This run uses the ASAP7 PDK with modified .lib files. The gates' delay, capacitance and power values were changed, so the results differ from those of the original ASAP7. The other PDK files (.lef, .gds, wire RC) are unchanged.

`config.mk`:
```
export PLATFORM = asap7
export DESIGN_NAME = rv_decode_stage
export DESIGN_NICKNAME = d
export VERILOG_FILES = /design/src/rtl/rv_decode_stage.sv
export SDC_FILE = /design/constraint.sdc
export NUM_CORES = 1
export LEC_CHECK = 0
export BC_NLDM_LIB_FILES = /design/modified/asap7sc7p5t_AO_RVT_FF_nldm_211120.lib /design/modified/asap7sc7p5t_INVBUF_RVT_FF_nldm_220122.lib /design/modified/asap7sc7p5t_OA_RVT_FF_nldm_211120.lib /design/modified/asap7sc7p5t_SIMPLE_RVT_FF_nldm_211120.lib /design/modified/asap7sc7p5t_SEQ_RVT_FF_nldm_220123.lib
export CORE_MARGIN = 1
export CORE_UTILIZATION = 54
export CORNER = BC
export CTS_CLUSTER_SIZE = 16
export DETAILED_ROUTE_END_ITERATION = 12
export DONT_BUFFER_PORTS = 1
export GPL_TIMING_DRIVEN = 0
export PLACE_DENSITY = 0.72
export SYNTH_ARGS = -nofsm -noshare
export SYNTH_HDL_FRONTEND = slang
export SYNTH_SLANG_ARGS = --single-unit
```
`constraint.sdc`:
```
# times in ps, capacitances in fF
create_clock -name clk -period 228 [get_ports clk]
set_input_delay 11.4 -clock clk [delete_from_list [all_inputs] [get_ports clk]]
set_output_delay 11.4 -clock clk [all_outputs]
set_load 2 [all_outputs]
```
`src/rtl/rv_decode_stage.sv`:
```
// rv_decode_stage: registered RV32I/RV64I decode stage between fetch and execute.
// Produces the execute control word behind a valid/ready output register and
// adds a load-use interlock, flush, and illegal/misaligned detection.
module rv_decode_stage #(
   parameter int XLEN     = 32,
   parameter int LOAD_LAT = 1,
   localparam int NB      = XLEN / 8,
   localparam int OW      = $clog2(NB)
) (
   input  logic          clk,
   input  logic          rst,
   input  logic          in_valid,
   output logic          in_ready,
   input  logic [31:0]   instr,
   input  logic [OW-1:0] addr_off,
   input  logic          flush,
   output logic          out_valid,
   input  logic          out_ready,
   output logic          mw,
   output logic          rw,
   output logic          md,
   output logic          mb,
   output logic          mp,
   output logic [3:0]    fs,
   output logic [4:0]    rd,
   output logic [4:0]    rs1,
   output logic [4:0]    rs2,
   output logic [6:0]    opcode,
   output logic [2:0]    funct3,
   output logic [NB-1:0] strb,
   output logic          illegal,
   output logic          misaligned
);

   localparam logic [6:0] OP_R      = 7'b0110011;
   localparam logic [6:0] OP_I      = 7'b0010011;
   localparam logic [6:0] OP_JALR   = 7'b1100111;
   localparam logic [6:0] OP_JAL    = 7'b1101111;
   localparam logic [6:0] OP_LUI    = 7'b0110111;
   localparam logic [6:0] OP_AUIPC  = 7'b0010111;
   localparam logic [6:0] OP_BRANCH = 7'b1100011;
   localparam logic [6:0] OP_LOAD   = 7'b0000011;
   localparam logic [6:0] OP_STORE  = 7'b0100011;
   localparam logic       IS_RV64   = (XLEN == 64);

   typedef struct packed {
      logic          mw;
      logic          rw;
      logic          md;
      logic          mb;
      logic          mp;
      logic [3:0]    fs;
      logic [4:0]    rd;
      logic [4:0]    rs1;
      logic [4:0]    rs2;
      logic [6:0]    opcode;
      logic [2:0]    funct3;
      logic [NB-1:0] strb;
      logic          illegal;
      logic          misaligned;
   } ctl_t;

   // Byte lanes touched by an access of size 1<<sz starting at lane off.
   function automatic logic [NB-1:0] lane_mask(input logic [1:0] sz, input logic [OW-1:0] off);
      logic [NB-1:0] base;
      case (sz)
         2'b00:   base = NB'(1'b1);
         2'b01:   base = NB'(2'b11);
         2'b10:   base = NB'(4'hF);
         2'b11:   base = '1;
         default: base = '0;
      endcase
      return base << off;
   endfunction

   // True when the low address bits are not a multiple of the access size.
   function automatic logic access_misaligned(input logic [1:0] sz, input logic [OW-1:0] off);
      logic res;
      case (sz)
         2'b00:   res = 1'b0;
         2'b01:   res = off[0];
         2'b10:   res = |off[1:0];
         2'b11:   res = |off;
         default: res = 1'b0;
      endcase
      return res;
   endfunction

   // Instruction fields
   logic [6:0] op_s;
   logic [2:0] f3_s;
   logic       f7b_s;
   logic [4:0] rd_f_s, rs1_f_s, rs2_f_s;
   logic       unused_imm_bits;

   assign op_s    = instr[6:0];
   assign f3_s    = instr[14:12];
   assign f7b_s   = instr[30];
   assign rd_f_s  = instr[11:7];
   assign rs1_f_s = instr[19:15];
   assign rs2_f_s = instr[24:20];
   assign unused_imm_bits = ^{instr[31], instr[29:25]};

   // Raw decode results before illegal/misaligned suppression
   logic       r_mw, r_rw, r_md, r_mb, r_mp;
   logic [3:0] r_fs;
   logic       use_rs1_s, use_rs2_s, use_rd_s;
   logic       is_load_s, mem_op_s, mem_bad_s, op_bad_s;
   logic       ill_s, mis_s;
   ctl_t       dec_word_s;

   // Opcode decode into raw control bits and register-usage flags
   always_comb begin
      r_mw      = 1'b0;
      r_rw      = 1'b0;
      r_md      = 1'b0;
      r_mb      = 1'b0;
      r_mp      = 1'b0;
      r_fs      = 4'b0000;
      use_rs1_s = 1'b0;
      use_rs2_s = 1'b0;
      use_rd_s  = 1'b0;
      is_load_s = 1'b0;
      mem_op_s  = 1'b0;
      mem_bad_s = 1'b0;
      op_bad_s  = 1'b0;
      case (op_s)
         OP_R: begin
            r_rw = 1'b1; r_fs = {f7b_s, f3_s};
            use_rs1_s = 1'b1; use_rs2_s = 1'b1; use_rd_s = 1'b1;
         end
         OP_I: begin
            r_rw = 1'b1; r_mb = 1'b1;
            // Only the shifts carry a funct7 bit; for the rest it is immediate data.
            r_fs = ((f3_s == 3'b001) || (f3_s == 3'b101)) ? {f7b_s, f3_s} : {1'b0, f3_s};
            use_rs1_s = 1'b1; use_rd_s = 1'b1;
         end
         OP_JALR: begin
            r_rw = 1'b1; r_mb = 1'b1; r_fs = {1'b0, f3_s};
            use_rs1_s = 1'b1; use_rd_s = 1'b1;
         end
         OP_JAL: begin
            r_rw = 1'b1; r_mb = 1'b1; use_rd_s = 1'b1;
         end
         OP_LUI: begin
            r_rw = 1'b1; r_mb = 1'b1; use_rd_s = 1'b1;
         end
         OP_AUIPC: begin
            r_rw = 1'b1; r_mb = 1'b1; r_mp = 1'b1; use_rd_s = 1'b1;
         end
         OP_BRANCH: begin
            use_rs1_s = 1'b1; use_rs2_s = 1'b1;
            case (f3_s)
               3'b000, 3'b001, 3'b100, 3'b101: r_fs = 4'b1000;
               3'b110, 3'b111:                 r_fs = 4'b0011;
               default:                        op_bad_s = 1'b1;
            endcase
         end
         OP_LOAD: begin
            r_md = 1'b1; r_mb = 1'b1; r_rw = 1'b1;
            use_rs1_s = 1'b1; use_rd_s = 1'b1;
            is_load_s = 1'b1; mem_op_s = 1'b1;
            // LD and LWU exist only on RV64; f3 111 is never a load.
            mem_bad_s = (f3_s == 3'b111) ||
                        (!IS_RV64 && ((f3_s == 3'b011) || (f3_s == 3'b110)));
         end
         OP_STORE: begin
            r_mw = 1'b1; r_mb = 1'b1;
            use_rs1_s = 1'b1; use_rs2_s = 1'b1;
            mem_op_s = 1'b1;
            mem_bad_s = f3_s[2] || (!IS_RV64 && (f3_s[1:0] == 2'b11));
         end
         default: op_bad_s = 1'b1;
      endcase
   end

   assign ill_s = op_bad_s | (mem_op_s & mem_bad_s);
   assign mis_s = mem_op_s & ~mem_bad_s & access_misaligned(f3_s[1:0], addr_off);

   // Final control word with illegal and misaligned suppression applied
   always_comb begin
      dec_word_s        = '0;
      dec_word_s.opcode = op_s;
      dec_word_s.funct3 = f3_s;
      if (ill_s) begin
         dec_word_s.illegal = 1'b1;
      end else begin
         dec_word_s.mw         = r_mw & ~mis_s;
         dec_word_s.rw         = r_rw & ~mis_s;
         dec_word_s.md         = r_md;
         dec_word_s.mb         = r_mb;
         dec_word_s.mp         = r_mp;
         dec_word_s.fs         = r_fs;
         dec_word_s.rd         = use_rd_s  ? rd_f_s  : 5'd0;
         dec_word_s.rs1        = use_rs1_s ? rs1_f_s : 5'd0;
         dec_word_s.rs2        = use_rs2_s ? rs2_f_s : 5'd0;
         dec_word_s.strb       = (mem_op_s && !mis_s) ? lane_mask(f3_s[1:0], addr_off) : '0;
         dec_word_s.misaligned = mis_s;
      end
   end

   // Pipeline and interlock state
   ctl_t       ctl_q, ctl_d;
   logic       out_valid_q, out_valid_d;
   logic [1:0] cnt_q, cnt_d;
   logic [4:0] ld_rd_q, ld_rd_d;
   logic       hazard_s, in_ready_s, accept_s, arm_s;

   assign hazard_s = (cnt_q != 2'd0) && in_valid && !ill_s &&
                     ((use_rs1_s && (rs1_f_s == ld_rd_q)) ||
                      (use_rs2_s && (rs2_f_s == ld_rd_q)));
   assign in_ready_s = !hazard_s && !flush && (!out_valid_q || out_ready);
   assign accept_s   = in_valid && in_ready_s;
   assign arm_s      = is_load_s && !ill_s && (rd_f_s != 5'd0) && (LOAD_LAT != 0);

   // Next-state for the output register, valid flag and load-use counter
   always_comb begin
      ctl_d       = ctl_q;
      out_valid_d = out_valid_q;
      cnt_d       = (cnt_q != 2'd0) ? (cnt_q - 2'd1) : 2'd0;
      ld_rd_d     = ld_rd_q;
      if (flush) begin
         out_valid_d = 1'b0;
         cnt_d       = 2'd0;
         ld_rd_d     = 5'd0;
      end else if (accept_s) begin
         ctl_d       = dec_word_s;
         out_valid_d = 1'b1;
         if (arm_s) begin
            // A newly accepted load restarts the window even if one is counting.
            cnt_d   = 2'(LOAD_LAT);
            ld_rd_d = rd_f_s;
         end else begin
            ld_rd_d = ld_rd_q;
         end
      end else if (out_ready) begin
         out_valid_d = 1'b0;
      end else begin
         out_valid_d = out_valid_q;
      end
   end

   // State registers with asynchronous reset
   always_ff @(posedge clk or posedge rst) begin
      if (rst) begin
         ctl_q       <= '0;
         out_valid_q <= 1'b0;
         cnt_q       <= 2'd0;
         ld_rd_q     <= 5'd0;
      end else begin
         ctl_q       <= ctl_d;
         out_valid_q <= out_valid_d;
         cnt_q       <= cnt_d;
         ld_rd_q     <= ld_rd_d;
      end
   end

   assign in_ready   = in_ready_s;
   assign out_valid  = out_valid_q;
   assign mw         = ctl_q.mw;
   assign rw         = ctl_q.rw;
   assign md         = ctl_q.md;
   assign mb         = ctl_q.mb;
   assign mp         = ctl_q.mp;
   assign fs         = ctl_q.fs;
   assign rd         = ctl_q.rd;
   assign rs1        = ctl_q.rs1;
   assign rs2        = ctl_q.rs2;
   assign opcode     = ctl_q.opcode;
   assign funct3     = ctl_q.funct3;
   assign strb       = ctl_q.strb;
   assign illegal    = ctl_q.illegal;
   assign misaligned = ctl_q.misaligned;

endmodule

```
`asap7_excerpts/config.mk`:
```
# Some lines of asap7/config.mk
# A value set with ?= is a default, which the design's own settings replace.
export DONT_USE_CELLS          = *x1p*_ASAP7* *xp*_ASAP7*
export DONT_USE_CELLS          += SDF* ICG*
export IO_PLACER_H             ?= M4
export IO_PLACER_V             ?= M5
export PLACE_DENSITY ?= 0.60
export MIN_ROUTING_LAYER       ?= M2
export MIN_CLK_ROUTING_LAYER   ?= M4
export MAX_ROUTING_LAYER       ?= M7
```
`asap7_excerpts/tech.lef`:
```
# Some lines of asap7/lef/asap7_tech_1x_201209.lef
LAYER M2
  TYPE ROUTING ;
  DIRECTION HORIZONTAL ;
  WIDTH 0.018 ;
  PITCH 0.045 0.036 ;
END M2
LAYER M3
  TYPE ROUTING ;
  DIRECTION VERTICAL ;
  PITCH 0.036 ;
  WIDTH 0.018 ;
END M3
LAYER M4
  TYPE ROUTING ;
  DIRECTION HORIZONTAL ;
  PITCH 0.048 ;
  WIDTH 0.024 ;
END M4
LAYER M5
  TYPE ROUTING ;
  DIRECTION VERTICAL ;
  PITCH 0.048 ;
  WIDTH 0.024 ;
END M5
LAYER M6
  TYPE ROUTING ;
  DIRECTION HORIZONTAL ;
  PITCH 0.064 ;
  WIDTH 0.032 ;
END M6
LAYER M7
  TYPE ROUTING ;
  DIRECTION VERTICAL ;
  PITCH 0.064 ;
  WIDTH 0.032 ;
  TYPE ROUTING ;
  DIRECTION VERTICAL ;
END M7
# Some lines of asap7/lef/asap7sc7p5t_28_R_1x_220121a.lef
SITE asap7sc7p5t
  CLASS CORE ;
  SIZE 0.054 BY 0.270 ;
END asap7sc7p5t
```
`asap7_excerpts/setRC.tcl`:
```
# Some lines of asap7/setRC.tcl
# kohm/um and fF/um, for estimates until the routed wires are extracted.
set_layer_rc -layer M2 -resistance 4.62311E-02 -capacitance 1.84542E-01
set_layer_rc -layer M3 -resistance 3.63251E-02 -capacitance 1.53955E-01
set_layer_rc -layer M4 -resistance 2.03083E-02 -capacitance 1.89434E-01
set_layer_rc -layer M5 -resistance 1.93005E-02 -capacitance 1.71593E-01
set_layer_rc -layer M6 -resistance 1.18619E-02 -capacitance 1.76146E-01
set_layer_rc -layer M7 -resistance 1.25311E-02 -capacitance 1.47030E-01
set_wire_rc -signal -resistance 3.23151E-02 -capacitance 1.73323E-01
set_wire_rc -clock -resistance 5.13971E-02 -capacitance 1.44549E-01
```
`asap7_excerpts/modified/cells.lib`:
```
/* Modified .lib (not the original ASAP7 values) */
/* Excerpt of the modified library that the flow read. It holds, for a selection of cell families,
   the type with the most total area after synthesis of the first run. It also covers part of the
   worst setup path after synthesis of the first run. Some of that path's arcs have their delay
   table, with only the index points near the path's slews and loads. Of an arc's conditions, only
   those that set its delay on the path are kept. Further tables are examples, with their first few
   index points only. Units and nominal conditions, the same in each file, are given once.
   Everything else is left out. */
/* /design/modified/asap7sc7p5t_AO_RVT_FF_nldm_211120.lib (modified) */
library (asap7sc7p5t_AO_RVT_FF_nldm_211120) {
  delay_model : table_lookup;
  capacitive_load_unit (1,ff);
  leakage_power_unit : "1pW";
  time_unit : "1ps";
  voltage_unit : "1V";
  input_threshold_pct_fall : 50;
  input_threshold_pct_rise : 50;
  nom_voltage : 0.77;
  output_threshold_pct_fall : 50;
  output_threshold_pct_rise : 50;
  slew_lower_threshold_pct_fall : 10;
  slew_lower_threshold_pct_rise : 10;
  slew_upper_threshold_pct_fall : 90;
  slew_upper_threshold_pct_rise : 90;
  lu_table_template (delay_template_7x7_x1) {
    variable_1 : input_net_transition;
    variable_2 : total_output_net_capacitance;
  }
  cell (AO21x1_ASAP7_75t_R) {
    area : 0.08748;
    leakage_power () {
      value : 60.6912;
    }
    pin (Y) {
      direction : output;
      function : "(A1 * A2) + (B)";
      timing () {
        related_pin : "A1";
        timing_sense : positive_unate;
        timing_type : combinational;
        cell_rise (delay_template_7x7_x1) {
          index_1 ("5, 10");
          index_2 ("0.72, 1.44, 2.88");
          values ( \
            "11.4441, 13.5553, 17.3368", \
            "12.259, 14.3736, 18.1501" \
          );
        }
      }
    }
    pin (A1) {
      direction : input;
      capacitance : 0.440206;
    }
    pin (A2) {
      direction : input;
      capacitance : 0.450263;
    }
    pin (B) {
      direction : input;
      capacitance : 0.450469;
    }
  }
}
/* /design/modified/asap7sc7p5t_INVBUF_RVT_FF_nldm_220122.lib (modified) */
library (asap7sc7p5t_INVBUF_RVT_FF_nldm_211120) {
  lu_table_template (delay_template_7x7_x1) {
    variable_1 : input_net_transition;
    variable_2 : total_output_net_capacitance;
  }
  cell (BUFx2_ASAP7_75t_R) {
    area : 0.0729;
    leakage_power () {
      value : 60.0152;
    }
    pin (Y) {
      direction : output;
      function : "A";
    }
    pin (A) {
      direction : input;
      capacitance : 0.432782;
    }
  }
  cell (BUFx6f_ASAP7_75t_R) {
    area : 0.1458;
    pin (Y) {
      direction : output;
      function : "A";
      timing () {
        related_pin : "A";
        timing_sense : positive_unate;
        timing_type : combinational;
        cell_rise (delay_template_7x7_x1) {
          index_1 ("10, 20");
          index_2 ("2.88, 5.76");
          values ( \
            "11.4797, 13.0008", \
            "13.7614, 15.3001" \
          );
        }
      }
    }
    pin (A) {
      direction : input;
      capacitance : 0.99987;
    }
  }
  cell (INVx1_ASAP7_75t_R) {
    area : 0.04374;
    leakage_power () {
      value : 30.0069;
    }
    pin (Y) {
      direction : output;
      function : "!A";
      timing () {
        related_pin : "A";
        timing_sense : negative_unate;
        timing_type : combinational;
        cell_rise (delay_template_7x7_x1) {
          index_1 ("5, 10, 20");
          index_2 ("0.72, 1.44");
          values ( \
            "4.27289, 5.8976", \
            "5.48885, 7.2811", \
            "7.20966, 9.59032" \
          );
        }
      }
    }
    pin (A) {
      direction : input;
      capacitance : 0.533298;
    }
  }
}
/* /design/modified/asap7sc7p5t_OA_RVT_FF_nldm_211120.lib (modified) */
library (asap7sc7p5t_OA_RVT_FF_nldm_211120) {
  lu_table_template (delay_template_7x7_x1) {
    variable_1 : input_net_transition;
    variable_2 : total_output_net_capacitance;
  }
  power_lut_template (power_template_7x7_x1) {
    variable_1 : input_transition_time;
    variable_2 : total_output_net_capacitance;
  }
  cell (OA21x2_ASAP7_75t_R) {
    area : 0.10206;
    leakage_power () {
      value : 104.186;
    }
    pin (Y) {
      direction : output;
      function : "(A1 * B) + (A2 * B)";
      timing () {
        related_pin : "B";
        timing_sense : positive_unate;
        timing_type : combinational;
        when : "(A1 * !A2)";
        cell_rise (delay_template_7x7_x1) {
          index_1 ("5, 10, 20");
          index_2 ("1.44, 2.88");
          values ( \
            "12.0032, 13.8909", \
            "12.6826, 14.5691", \
            "14.0094, 15.8932" \
          );
        }
      }
      internal_power () {
        related_pin : "B";
        when : "(!A1 * A2)";
        rise_power (power_template_7x7_x1) {
          index_1 ("5, 10, 20");
          index_2 ("1.44, 2.88, 5.76");
          values ( \
            "0.210045, 0.219765, 0.230597", \
            "0.204337, 0.213413, 0.22482", \
            "0.199737, 0.206231, 0.210231" \
          );
        }
      }
    }
    pin (A1) {
      direction : input;
      capacitance : 0.507053;
    }
    pin (A2) {
      direction : input;
      capacitance : 0.531762;
    }
    pin (B) {
      direction : input;
      capacitance : 0.521783;
    }
  }
}
/* /design/modified/asap7sc7p5t_SIMPLE_RVT_FF_nldm_211120.lib (modified) */
library (asap7sc7p5t_SIMPLE_RVT_FF_nldm_250407) {
  lu_table_template (delay_template_7x7) {
    variable_1 : input_net_transition;
    variable_2 : total_output_net_capacitance;
  }
  power_lut_template (power_template_7x7) {
    variable_1 : input_transition_time;
    variable_2 : total_output_net_capacitance;
  }
  cell (AND3x1_ASAP7_75t_R) {
    area : 0.08748;
    cell_leakage_power : 32.886;
    leakage_power () {
      value : 32.886;
    }
    pin (Y) {
      direction : output;
      function : "(A * B * C)";
    }
    pin (A) {
      direction : input;
      capacitance : 0.450792;
    }
    pin (B) {
      direction : input;
      capacitance : 0.422588;
    }
    pin (C) {
      direction : input;
      capacitance : 0.445338;
    }
  }
  cell (AND5x1_ASAP7_75t_R) {
    area : 0.11664;
    pin (Y) {
      direction : output;
      function : "(A * B * C * D * E)";
      timing () {
        related_pin : "E";
        timing_sense : positive_unate;
        timing_type : combinational;
        cell_rise (delay_template_7x7) {
          index_1 ("5, 10, 20");
          index_2 ("5.76, 11.52");
          values ( \
            "39.7972, 54.4372", \
            "40.3854, 55.0241", \
            "41.3166, 55.9545" \
          );
        }
      }
    }
    pin (A) {
      direction : input;
      capacitance : 0.390389;
    }
    pin (B) {
      direction : input;
      capacitance : 0.359517;
    }
    pin (C) {
      direction : input;
      capacitance : 0.358542;
    }
    pin (D) {
      direction : input;
      capacitance : 0.35832;
    }
    pin (E) {
      direction : input;
      capacitance : 0.386679;
    }
  }
  cell (NAND2x1_ASAP7_75t_R) {
    area : 0.08748;
    cell_leakage_power : 78.8646;
    leakage_power () {
      value : 78.8646;
    }
    pin (Y) {
      direction : output;
      function : "(!A) + (!B)";
      timing () {
        related_pin : "A";
        timing_sense : negative_unate;
        timing_type : combinational;
        cell_rise (delay_template_7x7) {
          index_1 ("5, 10, 20");
          index_2 ("0.72, 1.44");
          values ( \
            "7.67739, 9.65963", \
            "9.30004, 11.2941", \
            "12.1714, 14.544" \
          );
        }
      }
    }
    pin (A) {
      direction : input;
      capacitance : 0.938713;
    }
    pin (B) {
      direction : input;
      capacitance : 0.940078;
    }
  }
  cell (NOR2x1_ASAP7_75t_R) {
    area : 0.08748;
    cell_leakage_power : 38.5332;
    leakage_power () {
      value : 38.5332;
    }
    pin (Y) {
      direction : output;
      function : "(!A * !B)";
      timing () {
        related_pin : "A";
        timing_sense : negative_unate;
        timing_type : combinational;
        cell_rise (delay_template_7x7) {
          index_1 ("5, 10");
          index_2 ("0.72, 1.44");
          values ( \
            "6.52121, 8.33682", \
            "7.69256, 9.56612" \
          );
        }
      }
    }
    pin (A) {
      direction : input;
      capacitance : 1.08944;
    }
    pin (B) {
      direction : input;
      capacitance : 1.10419;
    }
  }
  cell (OR3x1_ASAP7_75t_R) {
    area : 0.08748;
    cell_leakage_power : 42.956;
    leakage_power () {
      value : 42.956;
    }
    pin (Y) {
      direction : output;
      function : "(A) + (B) + (C)";
      timing () {
        related_pin : "C";
        timing_sense : positive_unate;
        timing_type : combinational;
        cell_rise (delay_template_7x7) {
          index_1 ("10, 20, 40");
          index_2 ("0.72, 1.44, 2.88");
          values ( \
            "8.93614, 10.4535, 13.2903", \
            "10.6123, 12.1509, 15.0035", \
            "12.8164, 14.3476, 17.1927" \
          );
        }
      }
      internal_power () {
        related_pin : "C";
        rise_power (power_template_7x7) {
          index_1 ("5, 10, 20");
          index_2 ("0.72, 1.44, 2.88");
          values ( \
            "0.288057, 0.297483, 0.30522", \
            "0.280885, 0.288381, 0.29726", \
            "0.274159, 0.280862, 0.289123" \
          );
        }
      }
    }
    pin (A) {
      direction : input;
      capacitance : 0.477197;
    }
    pin (B) {
      direction : input;
      capacitance : 0.447627;
    }
    pin (C) {
      direction : input;
      capacitance : 0.471776;
    }
  }
  cell (TIEHIx1_ASAP7_75t_R) {
    area : 0.04374;
    cell_leakage_power : 0.432423;
    leakage_power () {
      value : 0.432423;
    }
    pin (H) {
      direction : output;
      function : "1";
    }
  }
  cell (XOR2x2_ASAP7_75t_R) {
    area : 0.16038;
    cell_leakage_power : 145.102;
    leakage_power () {
      value : 145.102;
    }
    pin (Y) {
      direction : output;
      function : "(A * !B) + (!A * B)";
      timing () {
        related_pin : "A";
        timing_sense : non_unate;
        timing_type : combinational;
        cell_rise (delay_template_7x7) {
          index_1 ("10, 20");
          index_2 ("1.44, 2.88");
          values ( \
            "22.9649, 25.3854", \
            "25.3503, 27.7729" \
          );
        }
      }
    }
    pin (A) {
      direction : input;
      capacitance : 0.766786;
    }
    pin (B) {
      direction : input;
      capacitance : 0.83294;
    }
  }
}
/* /design/modified/asap7sc7p5t_SEQ_RVT_FF_nldm_220123.lib (modified) */
library (asap7sc7p5t_SEQ_RVT_FF_nldm_220123) {
  lu_table_template (delay_template_7x7) {
    variable_1 : input_net_transition;
    variable_2 : total_output_net_capacitance;
  }
  power_lut_template (passive_power_template_7x1) {
    variable_1 : input_transition_time;
  }
  cell (DFFASRHQNx1_ASAP7_75t_R) {
    area : 0.37908;
    leakage_power () {
      value : 194.484;
    }
    pin (QN) {
      direction : output;
      function : "IQN";
      timing () {
        related_pin : "CLK";
        timing_sense : non_unate;
        timing_type : rising_edge;
        cell_fall (delay_template_7x7) {
          index_1 ("5, 10, 20");
          index_2 ("1.44, 2.88, 5.76");
          values ( \
            "32.3526, 37.4053, 45.1119", \
            "33.5823, 38.6356, 46.3399", \
            "35.8191, 40.8793, 48.584" \
          );
        }
      }
    }
    pin (CLK) {
      direction : input;
      capacitance : 0.472963;
      internal_power () {
        when : "(!D * !RESETN * !SETN * !QN)";
        rise_power (passive_power_template_7x1) {
          index_1 ("5, 10");
          values ( \
            "0.24084, 0.237355" \
          );
        }
      }
    }
    pin (D) {
      direction : input;
      capacitance : 0.586023;
    }
    pin (RESETN) {
      direction : input;
      capacitance : 0.754734;
    }
    pin (SETN) {
      direction : input;
      capacitance : 1.09459;
    }
    ff (IQN,IQNN) {
      clear : "!SETN";
      clocked_on : "CLK";
      next_state : "!D";
      preset : "!RESETN";
    }
  }
}
```
(results with the modified .lib)
# Yosys cells after proc, flatten, opt, wreduce, memory -nomap -nowiden
# Index checks and enable logic that the tools add are counted.
# totals
regBits,48
latchBits,0
mem_bits_rw,0
mem_bits_ro,0
n_memories,0
# op_classes
add_sub_neg,1
multipliers,0
div_mod_pow,0
n_lt_le_gt_ge,0
n_eq_ne,20
n_shift,1
muxes,35
bitwise,9
reduce_logical,42
# ops
op,n
5-bit 2-to-1 mux,6
24-bit 2-to-1 mux,1
7-bit by 6-bit == test with 1-bit output (second input constant),3
7-bit == test (second input constant),3
4-bit 2-to-1 mux,4
4-bit case mux with 4 select lines,1
7-bit by 5-bit == test with 1-bit output (second input constant),2
1-bit 2-to-1 mux,14
7-bit OR reduction,2
3-bit == test (second input constant),4
4-bit case mux with 3 select lines,1
6-bit OR reduction,2
1-bit logical AND,11
5-bit == test,2
2-bit 2-to-1 mux,4
4-bit case mux with 2 select lines,1
2-bit OR reduction,4
8-bit OR reduction,1
7-bit by 2-bit == test with 1-bit output (second input constant),1
1-bit logical OR,6
2-bit nonzero test,3
1-bit AND,5
1-bit logical NOT,5
5-bit nonzero test,1
16 further kinds,21

# Logic depth before layout (Yosys ltp)
# Gate-level depths: netlist of the first run.
# depth
ltp_word,15
ltp_mapped,10
depth_no_buf,6

# Least setup slack after synthesis of the first run
# OpenSTA, ideal clock, no wires.
# synth_timing
kind,flip-flop to flip-flop
startpoint,reg ld_rd_q[3]
endpoint,reg ctl_q (netlist bit opcode[2])
arrival_time_ps,159.9
path_slack_ps,56.5
path_stages_with_launch,9
n_path_buf,2
cell_sequence,DFFASRHQNx1 -> XOR2x2 -> AND5x1 -> OA21x2 -> OA211x2 -> BUFx6f -> BUFx2 -> OR3x1 -> OA21x2
# synth_between
elab_chain_len,9
elab_cells_between_ends,11
# synth_rtl
element,line_no,rtl
from (decl),206,"logic [4:0] ld_rd_q, ld_rd_d;"
from (signal assigned),254,ld_rd_q <= ld_rd_d;
5-bit == test (on tied branches),"210, 211",
1-bit logical AND (on tied branches),"210, 211",
1-bit logical OR *,210,((use_rs1_s && (rs1_f_s == ld_rd_q)) ||
1-bit logical AND *,209,assign hazard_s = (cnt_q != 2'd0) && in_valid && !ill_s &&
1-bit logical NOT *,212,assign in_ready_s = !hazard_s && !flush && (!out_valid_q || out_ready);
1-bit logical AND * (2 in a row),212,
1-bit logical AND *,213,assign accept_s = in_valid && in_ready_s;
2-bit AND reduction (no source line) *,--,
to (signal assigned),251,ctl_q <= ctl_d;
to (decl),203,"ctl_t ctl_q, ctl_d;"
# Every way passes the cells marked *; elsewhere a longest branch is shown, timed or not.
# A chain may end at the register's enable or synchronous reset.

# Final worst setup path of the first run
# layout_timing
startpoint,reg ld_rd_q[3]
endpoint,out in_ready
# layout_between
elab_chain_len,7
elab_cells_between_ends,9
# layout_rtl
element,line_no,rtl
5-bit == test (on tied branches),"210, 211",
1-bit logical AND (on tied branches),"210, 211",
1-bit logical OR *,210,
1-bit logical AND *,209,
1-bit logical NOT *,212,
1-bit logical AND * (2 in a row),212,
to (decl),13,"output logic in_ready,"
# Marked as above.

# Use of the excerpt's cells after synthesis of the first run
# synth_cells_by_type
lib_cell,n,total_area_um2
DFFASRHQNx1,48,18.196
OA21x2,35,3.572
OR3x1,35,3.062
INVx1,54,2.362
XOR2x2,10,1.604
AND3x1,18,1.575
AO21x1,18,1.575
BUFx2,19,1.385
NAND2x1,8,0.700
NOR2x1,8,0.700
AND5x1,4,0.467
BUFx6f,2,0.292
TIEHIx1,1,0.044
other types (18),53,6.269
all cells,313,41.801

# Cell delays on the worst setup path before layout of the first run
# OpenSTA, ideal clock, no wires.
# synth_path_start
kind,flip-flop to flip-flop
launch_clock_arrival_ps,0.0
# synth_arcs
lib_cell,arc,edges,input_slew_ps,load_cap_fF,cell_delay_ps,t_out_ps
DFFASRHQNx1,CLK to QN,rise to fall,0.0,2.07,33.3,33.3
XOR2x2,A to Y,fall to rise,18.0,0.39,23.1,56.4
AND5x1,E to Y,rise to rise,5.5,0.52,26.5,83.0
OA21x2,B to Y,rise to rise,10.3,0.44,11.4,94.4
OA211x2,A1 to Y,rise to rise,4.4,2.54,15.8,110.2
BUFx6f,A to Y,rise to rise,10.1,5.65,13.0,123.2
BUFx2,A to Y,rise to rise,8.1,4.55,16.6,139.8
OR3x1,C to Y,rise to rise,14.8,0.52,9.3,149.1
OA21x2,B to Y,rise to rise,4.3,0.59,10.8,159.9
# synth_capture
arrival_time_ps,159.9
required_time_ps,216.4
path_slack_ps,56.5

(results with the modified .lib)
==> results.ini, run 1 <==
[die]
fp.dieW_um = 10.8
die_area_sq_um = 117
coreArea_sq_um = 75.6
ioPinCount = 81
start_util = 0.553
placementRows = 32
die_h_um = 10.8

[power]
p_comb_frac = 0.296
leakagePower_nw = 20.9
pwr-share-seq = 0.416
power.density_mw_per_mm2 = 9250
p_sw_frac = 0.385
p_clk_frac = 0.288
p_sw_uw = 180
ir_drop_v = 0.00314
internal_power_uw = 286

[clock_tree]
ctsResizeCount = 0
cts-buffers-inserted = 5
cts_tree = built
htreeDepth = 2
clk_pin_slew_worst_paths_ps = 27
clk_latency_ps = 35
clockBufferDepth = 2
post-cts-setup-buffers = 0
cts_root_buf = BUFx2
numClockSinks = 48

[critical_path]
crit_type = flip-flop to primary output
cp-start-kind = flip-flop
crit_arrival_ps = 204
setup.worst_path.end_class = primary output
worstPathMaxFanout = 10
reg2regPathDepth = 9
critical_path_required_ps = 217

[timing]
slew_headroom = 0.643
rsz0062_at_grt = no
fin_crit_sh = 0.946
min_period_ps = 216
skew_ps = 4.11
max_freq_ghz = 4.63
hold_viol = 0
fin_setup_tns_ps = 0
drv_slew = 0
worstMarginPinSlew_ps = 114
finalSetupViolations = 0

[cells_and_area]
area_growth_syn_to_layout_pct = 20.6
layout.cells.non_filler = 483
nFillCells = 413
layout.nets = 457
layout_commonest_cell = BUFx2
fin_util = 0.667
final_cell_mix = BUFx2, INVx1, DFFASRHQNx1, TIEHIx1
n_antenna_cell = 0
drive_gt1_frac = 0.344

[logic_synthesis]
synth_top_area_frac = 0.435
synthCells = 313
avgSynthCellArea_sq_um = 0.134
ys.flop_type = DFFASRHQNx1
synth_seq_cells = 48
synth_area_leaders = DFFASRHQNx1, OA21x2, OR3x1
yosysWarnings = 1
yosys.area.top_type = DFFASRHQNx1
yosysUniqueCellTypes = 31
syn_area_sq_um = 41.8
async_flop_share = 1.00
ys_seq_area_frac = 0.435

[grt]
first_global_vias = 2996
grt_usage = 0.0985
grt_max_degree = 49
overflow = 0
grt_pass1_wl_um = 1450

[job]
drv_cap = 0

[detailed_routing]
first_iter_violations = 128
wl_m2_um = 314
vias = 3322
wl_m4_um = 127
wl_m3_um = 439
final_antenna_net_count = 0
routed.top_layer = M5
wl_per_cell_um = 1.93
routed_via_density = 6.88
route.detailed.drc = 0
first_pass_iters = 4
routed_wl_um = 931

[worst_hold_path]
hold_class = input pin to flip-flop
hold_path_depth = 3

[placed_design]
dp_hpwl_um = 656
portBuffers = 0
gp_congestion = 0.561
place_inst = 424

[run_status]
status = finished clean

-- worst max-delay path, stage by stage (launching register included) --
cell,delay [ps]
DFFASRHQNx1,42
XOR2x2,24
AND5x1,28
OA21x2,12
OA211x2,16
BUFx6f,13
BUFx6f,13
AOI211x1,20
-- final timing paths --
kind                                              from               endpoint  slack [ps]
worst min register to register          mw$_DFFE_PP0P_         mw$_DFFE_PP0P_          29
worst min-delay path                         instr[30]      fs[3]$_DFFE_PP0P_           1
min in group asynchronous                          rst  funct3[2]$_DFFE_PP0P_           3
worst max register to register  ld_rd_q[3]$_DFFE_PP0P_  opcode[3]$_DFFE_PP0P_          30
worst max-delay path            ld_rd_q[3]$_DFFE_PP0P_               in_ready          12
max in group asynchronous                          rst     cnt_q[0]$_DFF_PP0_         167
-- final cells by class --
cell class | count | area (sq um) | area share
buffer | 23 | 1.85 | 0.0367
tie | 48 | 2.10 | 0.0417
sequential | 48 | 18.2 | 0.361
timing repair buffer | 51 | 3.97 | 0.0787
inverter | 55 | 2.42 | 0.0480
clock buffer | 8 | 0.714 | 0.0142
tap | 64 | 1.87 | 0.0370
multi-input combinational | 186 | 19.3 | 0.383
-- layer usage --
metal	global-route usage	up-vias
M7	0	-
M6	0	0
M5	0.0289	0
M4	0.0385	61
M3	0.199	275
M2	0.216	1765
M1	-	1221
-- synth_stat cells (all sizes together) (2+ instances only) --
cell type	instances
AND2	4
AND3	18
AND4	10
AND5	5
AO21	18
AO22	2
AO32	3
AOI211	2
AOI22	2
BUF	23
DFFASRHQN	48
INV	55
NAND2	8
NOR2	8
OA21	35
OA211	7
OAI21	7
OR2	3
OR3	35
OR4	4
XOR2	10
-- stage by stage --
step	setup WS (ps)	total power [mW]	hold WS, ps	area, sq um
floorplan	56.5	0.310	14.6	43.9
global placement	48.0	0.322	15.4	45.7
detailed placement	47.6	0.323	15.5	45.7
CTS	14.6	0.464	0.516	49.9
global route	6.91	0.482	0.124	50.4
finish	12.2	0.466	0.955	50.4
-- state kept, by name (all words and copies together) (netlist names) --
| signal | cells |
|---|---|
| rs2 | 5 |
| opcode | 7 |
| mw | 1 |
| mp | 1 |
| fs | 4 |
| illegal | 1 |
| strb | 4 |
| rd | 5 |
| rw | 1 |
| mb | 1 |
| rs1 | 5 |
| ld_rd_q | 5 |
| funct3 | 3 |
| out_valid | 1 |
| cnt_q | 2 |
| md | 1 |
| misaligned | 1 |
-- logic make-up after synthesis --
| group | after synthesis | synth area share |
|---|---|---|
| other cells | 1 | 0.00105 |
| buf+inv | 78 | 0.102 |
| flops | 48 | 0.435 |
| compound gates | 78 | 0.201 |
| simple gates | 98 | 0.222 |
| xor+xnor | 10 | 0.0384 |
-- power groups by stage --
| stage | combinational, mW | clock [mW] | sequential (mW) |
|---|---|---|---|
| after floorplan | 0.111 | 0 | 0.199 |
| after global routing | 0.146 | 0.142 | 0.195 |
| after global placement | 0.122 | 0 | 0.199 |
| after CTS | 0.136 | 0.134 | 0.194 |
| final | 0.138 | 0.134 | 0.194 |
| after detailed placement | 0.124 | 0 | 0.199 |
-- timing repair --
item	CTS	global route
hold endpoints to repair	36	23
endpoints found under the setup margin	0	0
hold buffers	48	2
(Power assumes the default switching activity.)
==> run 2, diff against run 1 <==
--- a/config.mk
+++ b/config.mk
@@ -6,6 +6,7 @@
 export NUM_CORES = 1
 export LEC_CHECK = 0
 export BC_NLDM_LIB_FILES = /design/modified/asap7sc7p5t_AO_RVT_FF_nldm_211120.lib /design/modified/asap7sc7p5t_INVBUF_RVT_FF_nldm_220122.lib /design/modified/asap7sc7p5t_OA_RVT_FF_nldm_211120.lib /design/modified/asap7sc7p5t_SIMPLE_RVT_FF_nldm_211120.lib /design/modified/asap7sc7p5t_SEQ_RVT_FF_nldm_220123.lib
+export CORE_ASPECT_RATIO = 0.75
 export CORE_MARGIN = 1
 export CORE_UTILIZATION = 54
 export CORNER = BC
==> constraint.sdc (replaced) <==
# times in ps, capacitances in fF
create_clock -name clk -period 228 [get_ports clk]
set_input_delay 45.6 -clock clk [delete_from_list [all_inputs] [get_ports clk]]
set_output_delay 45.6 -clock clk [all_outputs]
set_load 2 [all_outputs]
(results with the modified .lib)
==> run 2 against run 1 <==
Clock skew shrank 0.23 ps. Critical path depth shrank 2. Final area fell by 7.2%. Die area rose by 0.31%. Flip-flop and latch count unchanged. Setup slack worse by 6.6 ps. Critical endpoint unchanged.
==> results.ini, run 2 (synthesis results as in run 1) <==
[die]
coreArea_sq_um = 73.6  ; -2.6%
die_h_um = 9.62  ; -11%
ioPinCount = 81  ; unchanged
die_area_sq_um = 117  ; +0.31%
start_util = 0.568  ; +0.0148
placementRows = 27  ; -16%
fp.dieW_um = 12.2  ; +13%

[placed_design]
portBuffers = 0  ; unchanged
place_ws_ps = -6.43  ; -54.0 ps
gp_congestion = 0.568  ; +1.2%
dp_hpwl_um = 680  ; +3.6%
place_area_sq_um = 45.4  ; -0.64%

[timing]
drv_slew = 0  ; unchanged
rsz0062_at_grt = no
fin_crit_sh = 0.975  ; +0.0289
worstMarginPinSlew_ps = 109  ; -5.47 ps
finalSetupViolations = 0  ; unchanged
slew_headroom = 0.661  ; +0.0171
skew_ps = 3.88  ; -0.227 ps
hold_viol = 0  ; unchanged
min_period_ps = 222  ; +6.59 ps
max_freq_ghz = 4.50  ; -3.0%
setup_slack_ps = 5.62  ; -6.59 ps

[grt]
first_global_vias = 2764  ; -7.7%
grt_max_degree = 49  ; unchanged
overflow = 0  ; unchanged
grt_util_m3 = 0.163  ; -0.0355
grtUsagem4 = 0.0361  ; -0.00241
grt_usage = 0.0938  ; -0.00473
grt_pass1_wl_um = 1390  ; -4.4%
use_m2 = 0.225  ; +0.00862
grt-busiest-layer = M2

[critical_path]
critPathMaxStageDelay_ps = 41  ; about the same
critPathBufInv = 0  ; -2
crit_start = ld_rd_q[1]$_DFFE_PP0P_
crit_type = flip-flop to primary output
crit_chain = XOR2x2 -> AND5x1 -> OA21x2 -> OA211x2 -> AOI211x1
crit_family = compound AO/OA/AOI/OAI gates
crit_arrival_ps = 177  ; -28 ps
reg2regPathDepth = 9  ; unchanged
worstPathMaxFanout = 4  ; -6
r2r_start = ld_rd_q[1]$_DFFE_PP0P_
critical_path_required_ps = 182  ; -34 ps
ff2ff_setup_slack_ps = 17  ; -13 ps
r2r-end = strb[0]$_DFFE_PP0P_
cp-start-kind = flip-flop
critPathSlowestCell = DFFASRHQNx1
setup.worst_path.end_class = primary output

[power]
leakagePower_nw = 19.3  ; -7.7%
internal_power_uw = 289  ; +1.0%
ir_drop_v = 0.00413  ; +31%
power.density_mw_per_mm2 = 10000  ; +8.4%
p_comb_frac = 0.267  ; -0.029
p_clk_frac = 0.319  ; +0.031
pwr-share-seq = 0.413  ; -0.003
power_uw = 469  ; +0.59%
p_sw_uw = 179  ; -0.10%
p_sw_frac = 0.383  ; -0.00264

[clock_tree]
cts_tree = built
cts_hold_buf = 0  ; -100%
clockBufferDepth = 2  ; unchanged
htreeDepth = 2  ; unchanged
cts-buffers-inserted = 5  ; unchanged
clk_latency_ps = 36  ; about the same
clk_pin_slew_worst_paths_ps = 28  ; about the same
numClockSinks = 48  ; unchanged
cts_root_buf = BUFx2

[cells_and_area]
layout_commonest_cell = INVx1
n_antenna_cell = 0  ; unchanged
fin_area_sq_um = 46.8  ; -7.2%
final_cell_mix = INVx1, DFFASRHQNx1, TIEHIx1, OA21x2, OR3x1
area_growth_syn_to_layout_pct = 11.9
drive_gt1_frac = 0.261  ; -0.0829
layout.nets = 410  ; -10%
largest_reg_flops = 7  ; unchanged

[detailed_routing]
wl_per_cell_um = 2.06  ; +6.9%
route.detailed.drc = 0  ; unchanged
routed_wl_um = 878  ; -5.7%
first_iter_violations = 43  ; -66%
first_pass_iters = 3  ; -1
final_antenna_net_count = 0  ; unchanged
vias = 3005  ; -9.5%
routed_via_density = 7.05  ; +2.6%

[run_status]
status = finished clean

[job]
drv_cap = 0  ; unchanged

[worst_hold_path]
hold_class = input pin to flip-flop
whs_endpoint = ld_rd_q[1]$_DFFE_PP0P_
min_from = instr[8]
hold_path_depth = 1  ; -2

[run 2: how the worst max path moves through the flow]
stage,to,slack (ps),cells after the start
floorplan,in_ready,8,8
global placement,in_ready,-6,8
detailed placement,in_ready,-6,8
CTS,in_ready,0.1,5
global route,in_ready,0.7,5
finish,in_ready,6,5
[run 2: cell type report]
class | instances | area, sq um
tap | 54 | 1.57
timing repair buffer | 6 | 0.758
clock inverter | 1 | 0.0729
buffer | 21 | 1.56
tie | 48 | 2.10
inverter | 55 | 2.42
fill | 404 | 26.9
sequential | 48 | 18.2
clock buffer | 7 | 0.787
multi-input combinational | 186 | 19.3
[run 2: stage by stage]
stage	TNS, ps	instances	util	hold slack, ps
floorplan	0	360	-	27.3
global placement	-6.11	414	0.617	28.1
detailed placement	-6.43	414	0.617	28.4
CTS	0	423	0.628	9.89
global route	0	426	0.635	8.41
finish	0	426	0.635	9.70
[run 2: power groups by stage]
| stage | Sequential (mW) | Combinational [mW] | Clock, mW |
|---|---|---|---|
| floorplan | 0.199 | 0.111 | 0 |
| global placement | 0.199 | 0.123 | 0 |
| detailed placement | 0.200 | 0.124 | 0 |
| CTS | 0.194 | 0.124 | 0.152 |
| global route | 0.195 | 0.133 | 0.157 |
| finish | 0.194 | 0.125 | 0.150 |
[run 2: worst register-to-register path, stage by stage (launching register included)]
cell	delay (ps)
DFFASRHQNx1	41
XOR2x2	25
AND5x1	27
OA21x2	12
OA211x2	17
BUFx3	13
BUFx3	16
NOR2x1	15
BUFx2	26
OAI21x1	11
[run 2: what timing repair did]
action,in CTS,in global routing
pin swaps,3,2
resized for setup,0,0
endpoints found under the setup margin,1,1
setup buffers,3,2
[run 2: per-layer routing]
layer	vias to the layer above	wire length (um)
M7	-	0
M6	0	0
M5	0	66
M4	50	133
M3	250	343
M2	1578	335
M1	1127	-
==> run 3, diff against run 2 <==
--- a/config.mk
+++ b/config.mk
@@ -15,6 +15,7 @@
 export DONT_BUFFER_PORTS = 1
 export GPL_TIMING_DRIVEN = 0
 export PLACE_DENSITY = 0.72
+export SETUP_SLACK_MARGIN = 10.0
 export SYNTH_ARGS = -nofsm -noshare
 export SYNTH_HDL_FRONTEND = slang
 export SYNTH_SLANG_ARGS = --single-unit
(results with the modified .lib)
==> run 3 against run 2 <==
Clock power grew 31%. Setup slack got worse by 5.4 ps. First-iteration DRC count increased by 40%. Via count increased by 2.1%. Flip-flop and latch count is the same. Critical endpoint unchanged.
==> results.ini, run 3 (synthesis results as in run 1) <==
[run_status]
status = finished clean

[clock_tree]
clk_pin_slew_worst_paths_ps = 29  ; about the same
numClockSinks = 48  ; unchanged
clk_latency_ps = 36  ; about the same
cts_root_buf = BUFx2
cts_tree = built
htreeDepth = 2  ; unchanged
cts-buffers-inserted = 5  ; unchanged
clockBufferDepth = 2  ; unchanged

[placed_design]
gp_congestion = 0.557  ; -1.8%
place_inst = 414  ; unchanged
portBuffers = 0  ; unchanged
place_area_sq_um = 45.5  ; +0.22%
dp_hpwl_um = 677  ; -0.41%

[cells_and_area]
multi_input_area_sq_um = 19.5  ; +0.91%
fin_area_sq_um = 47.8  ; +2.3%
largest_reg_flops = 7  ; unchanged
area_growth_syn_to_layout_pct = 14.4
layout_commonest_cell = INVx1
layout.nets = 413  ; +0.73%
layout.cells.non_filler = 429  ; +0.70%
fin_util = 0.650  ; +0.0145
final_cell_mix = INVx1, DFFASRHQNx1, TIEHIx1, OA21x2, OR3x1
n_antenna_cell = 0  ; unchanged
ff_latch_area_sq_um = 18.2  ; unchanged
nFillCells = 433  ; +7.2%
drive_gt1_frac = 0.269  ; +0.00858

[timing]
worstMarginPinSlew_ps = 111  ; +2.00 ps
rsz0062_at_grt = yes
min_period_ps = 228  ; +5.42 ps
fin_setup_tns_ps = 0  ; unchanged
max_freq_ghz = 4.39  ; -2.4%
hold_viol = 0  ; unchanged
skew_ps = 3.18  ; -0.699 ps
holdWs_ps = 9.43  ; -0.264 ps
drv_slew = 0  ; unchanged
slew_headroom = 0.654  ; -0.00624
fin_crit_sh = 0.999  ; +0.0238
finalSetupViolations = 0  ; unchanged

[detailed_routing]
wl_m4_um = 137  ; +3.0%
first_iter_violations = 60  ; +40%
routed_wl_um = 886  ; +0.91%
wl_m2_um = 334  ; -0.30%
wl_per_cell_um = 2.07  ; +0.21%
route.detailed.drc = 0  ; unchanged
wl_m3_um = 359  ; +4.7%
final_antenna_net_count = 0  ; unchanged
first_pass_iters = 3  ; unchanged
routed_via_density = 7.15  ; +1.3%
vias = 3067  ; +2.1%

[grt]
grt_pass1_wl_um = 1400  ; +0.72%
overflow = 0  ; unchanged
first_global_vias = 2823  ; +2.1%
grt_max_degree = 49  ; unchanged
grt_usage = 0.0945  ; +0.000769

[die]
start_util = 0.568  ; unchanged
die_area_sq_um = 117  ; unchanged
fp.dieW_um = 12.2  ; unchanged
placementRows = 27  ; unchanged
coreArea_sq_um = 73.6  ; unchanged
die_h_um = 9.62  ; unchanged
ioPinCount = 81  ; unchanged

[critical_path]
crit_arrival_ps = 182  ; +5 ps
setup.worst_path.end_class = primary output
cp-start-kind = flip-flop
critical_path_required_ps = 182  ; about the same
worstPathMaxFanout = 3  ; -1
crit_type = flip-flop to primary output

[power]
ir_drop_v = 0.00574  ; +39%
leakagePower_nw = 20.1  ; +4.2%
power.density_mw_per_mm2 = 10800  ; +7.9%

[job]
drv_cap = 0  ; unchanged

[worst_hold_path]
hold_class = input pin to flip-flop

==> run 3: cell types whose count changed in the layout (fill, tap and decap cells not counted), sizes merged <==
cell | before | now
BUF | 34 | 38
INV | 56 | 55
==> run 3: where the power goes <==
group          leakage [nW]  internal (mW)  switching (mW)
combinational          13.8         0.0493          0.0766
clock                 0.825         0.0962           0.101
sequential             5.41          0.187         0.00669
==> run 3: stage by stage <==
stage          power, mW  setup WS [ps]
5_1_grt            0.537          -6.10
4_1_cts            0.519          -10.6
2_1_floorplan      0.310           11.0
6_report           0.517          0.199
3_3_place_gp       0.322          -2.63
3_5_place_dp       0.324          -3.28
==> run 3: final timing paths <==
path	start	endpoint	slack [ps]	depth (start not counted)
max reg2reg	ld_rd_q[3]$_DFFE_PP0P_	opcode[4]$_DFFE_PP0P_	30	9
max	ld_rd_q[3]$_DFFE_PP0P_	in_ready	0.2	6
min	instr[8]	ld_rd_q[1]$_DFFE_PP0P_	9	1
min in group asynchronous	rst	opcode[6]$_DFFE_PP0P_	23	1
max in group asynchronous	rst	opcode[1]$_DFFE_PP0P_	146	2
min reg2reg	strb[0]$_DFFE_PP0P_	strb[0]$_DFFE_PP0P_	29	1
==> run 3: repair_timing <==
action | CTS | global route
endpoints found under the hold margin | 0 | 0
gates cloned | 0 | 0
resized for setup | 2 | 0
endpoints found under the setup margin | 1 | 1
hold buffers | 0 | 0
setup buffers | 6 | 1
pin swaps | 4 | 6
==> run 3: area by class of cell <==
cell class / instances / share of cell area
Buffer: 22 / 0.0378
Multi-Input combinational cell: 186 / 0.407
Inverter: 55 / 0.0506
Sequential cell: 48 / 0.380
Tie cell: 48 / 0.0439
Clock buffer: 8 / 0.0277
Tap cell: 54 / 0.0329
Timing Repair Buffer: 8 / 0.0195
==> run 3: worst max-delay path, stage by stage (launching register included) <==
cell,delay [ps]
DFFASRHQNx1,41
XOR2x2,24
AND5x2,27
OA21x2,12
OA211x2,14
BUFx6f,11
AOI211x1,17
==> run 3: metal layers <==
metal	vias to the layer above	share of wire	track usage
M1	1133	-	-
M2	1646	0.38	0.231
M3	246	0.41	0.161
M4	42	0.15	0.0436
M5	0	0.061	0.0326
M6	0	0	0
M7	-	0	0
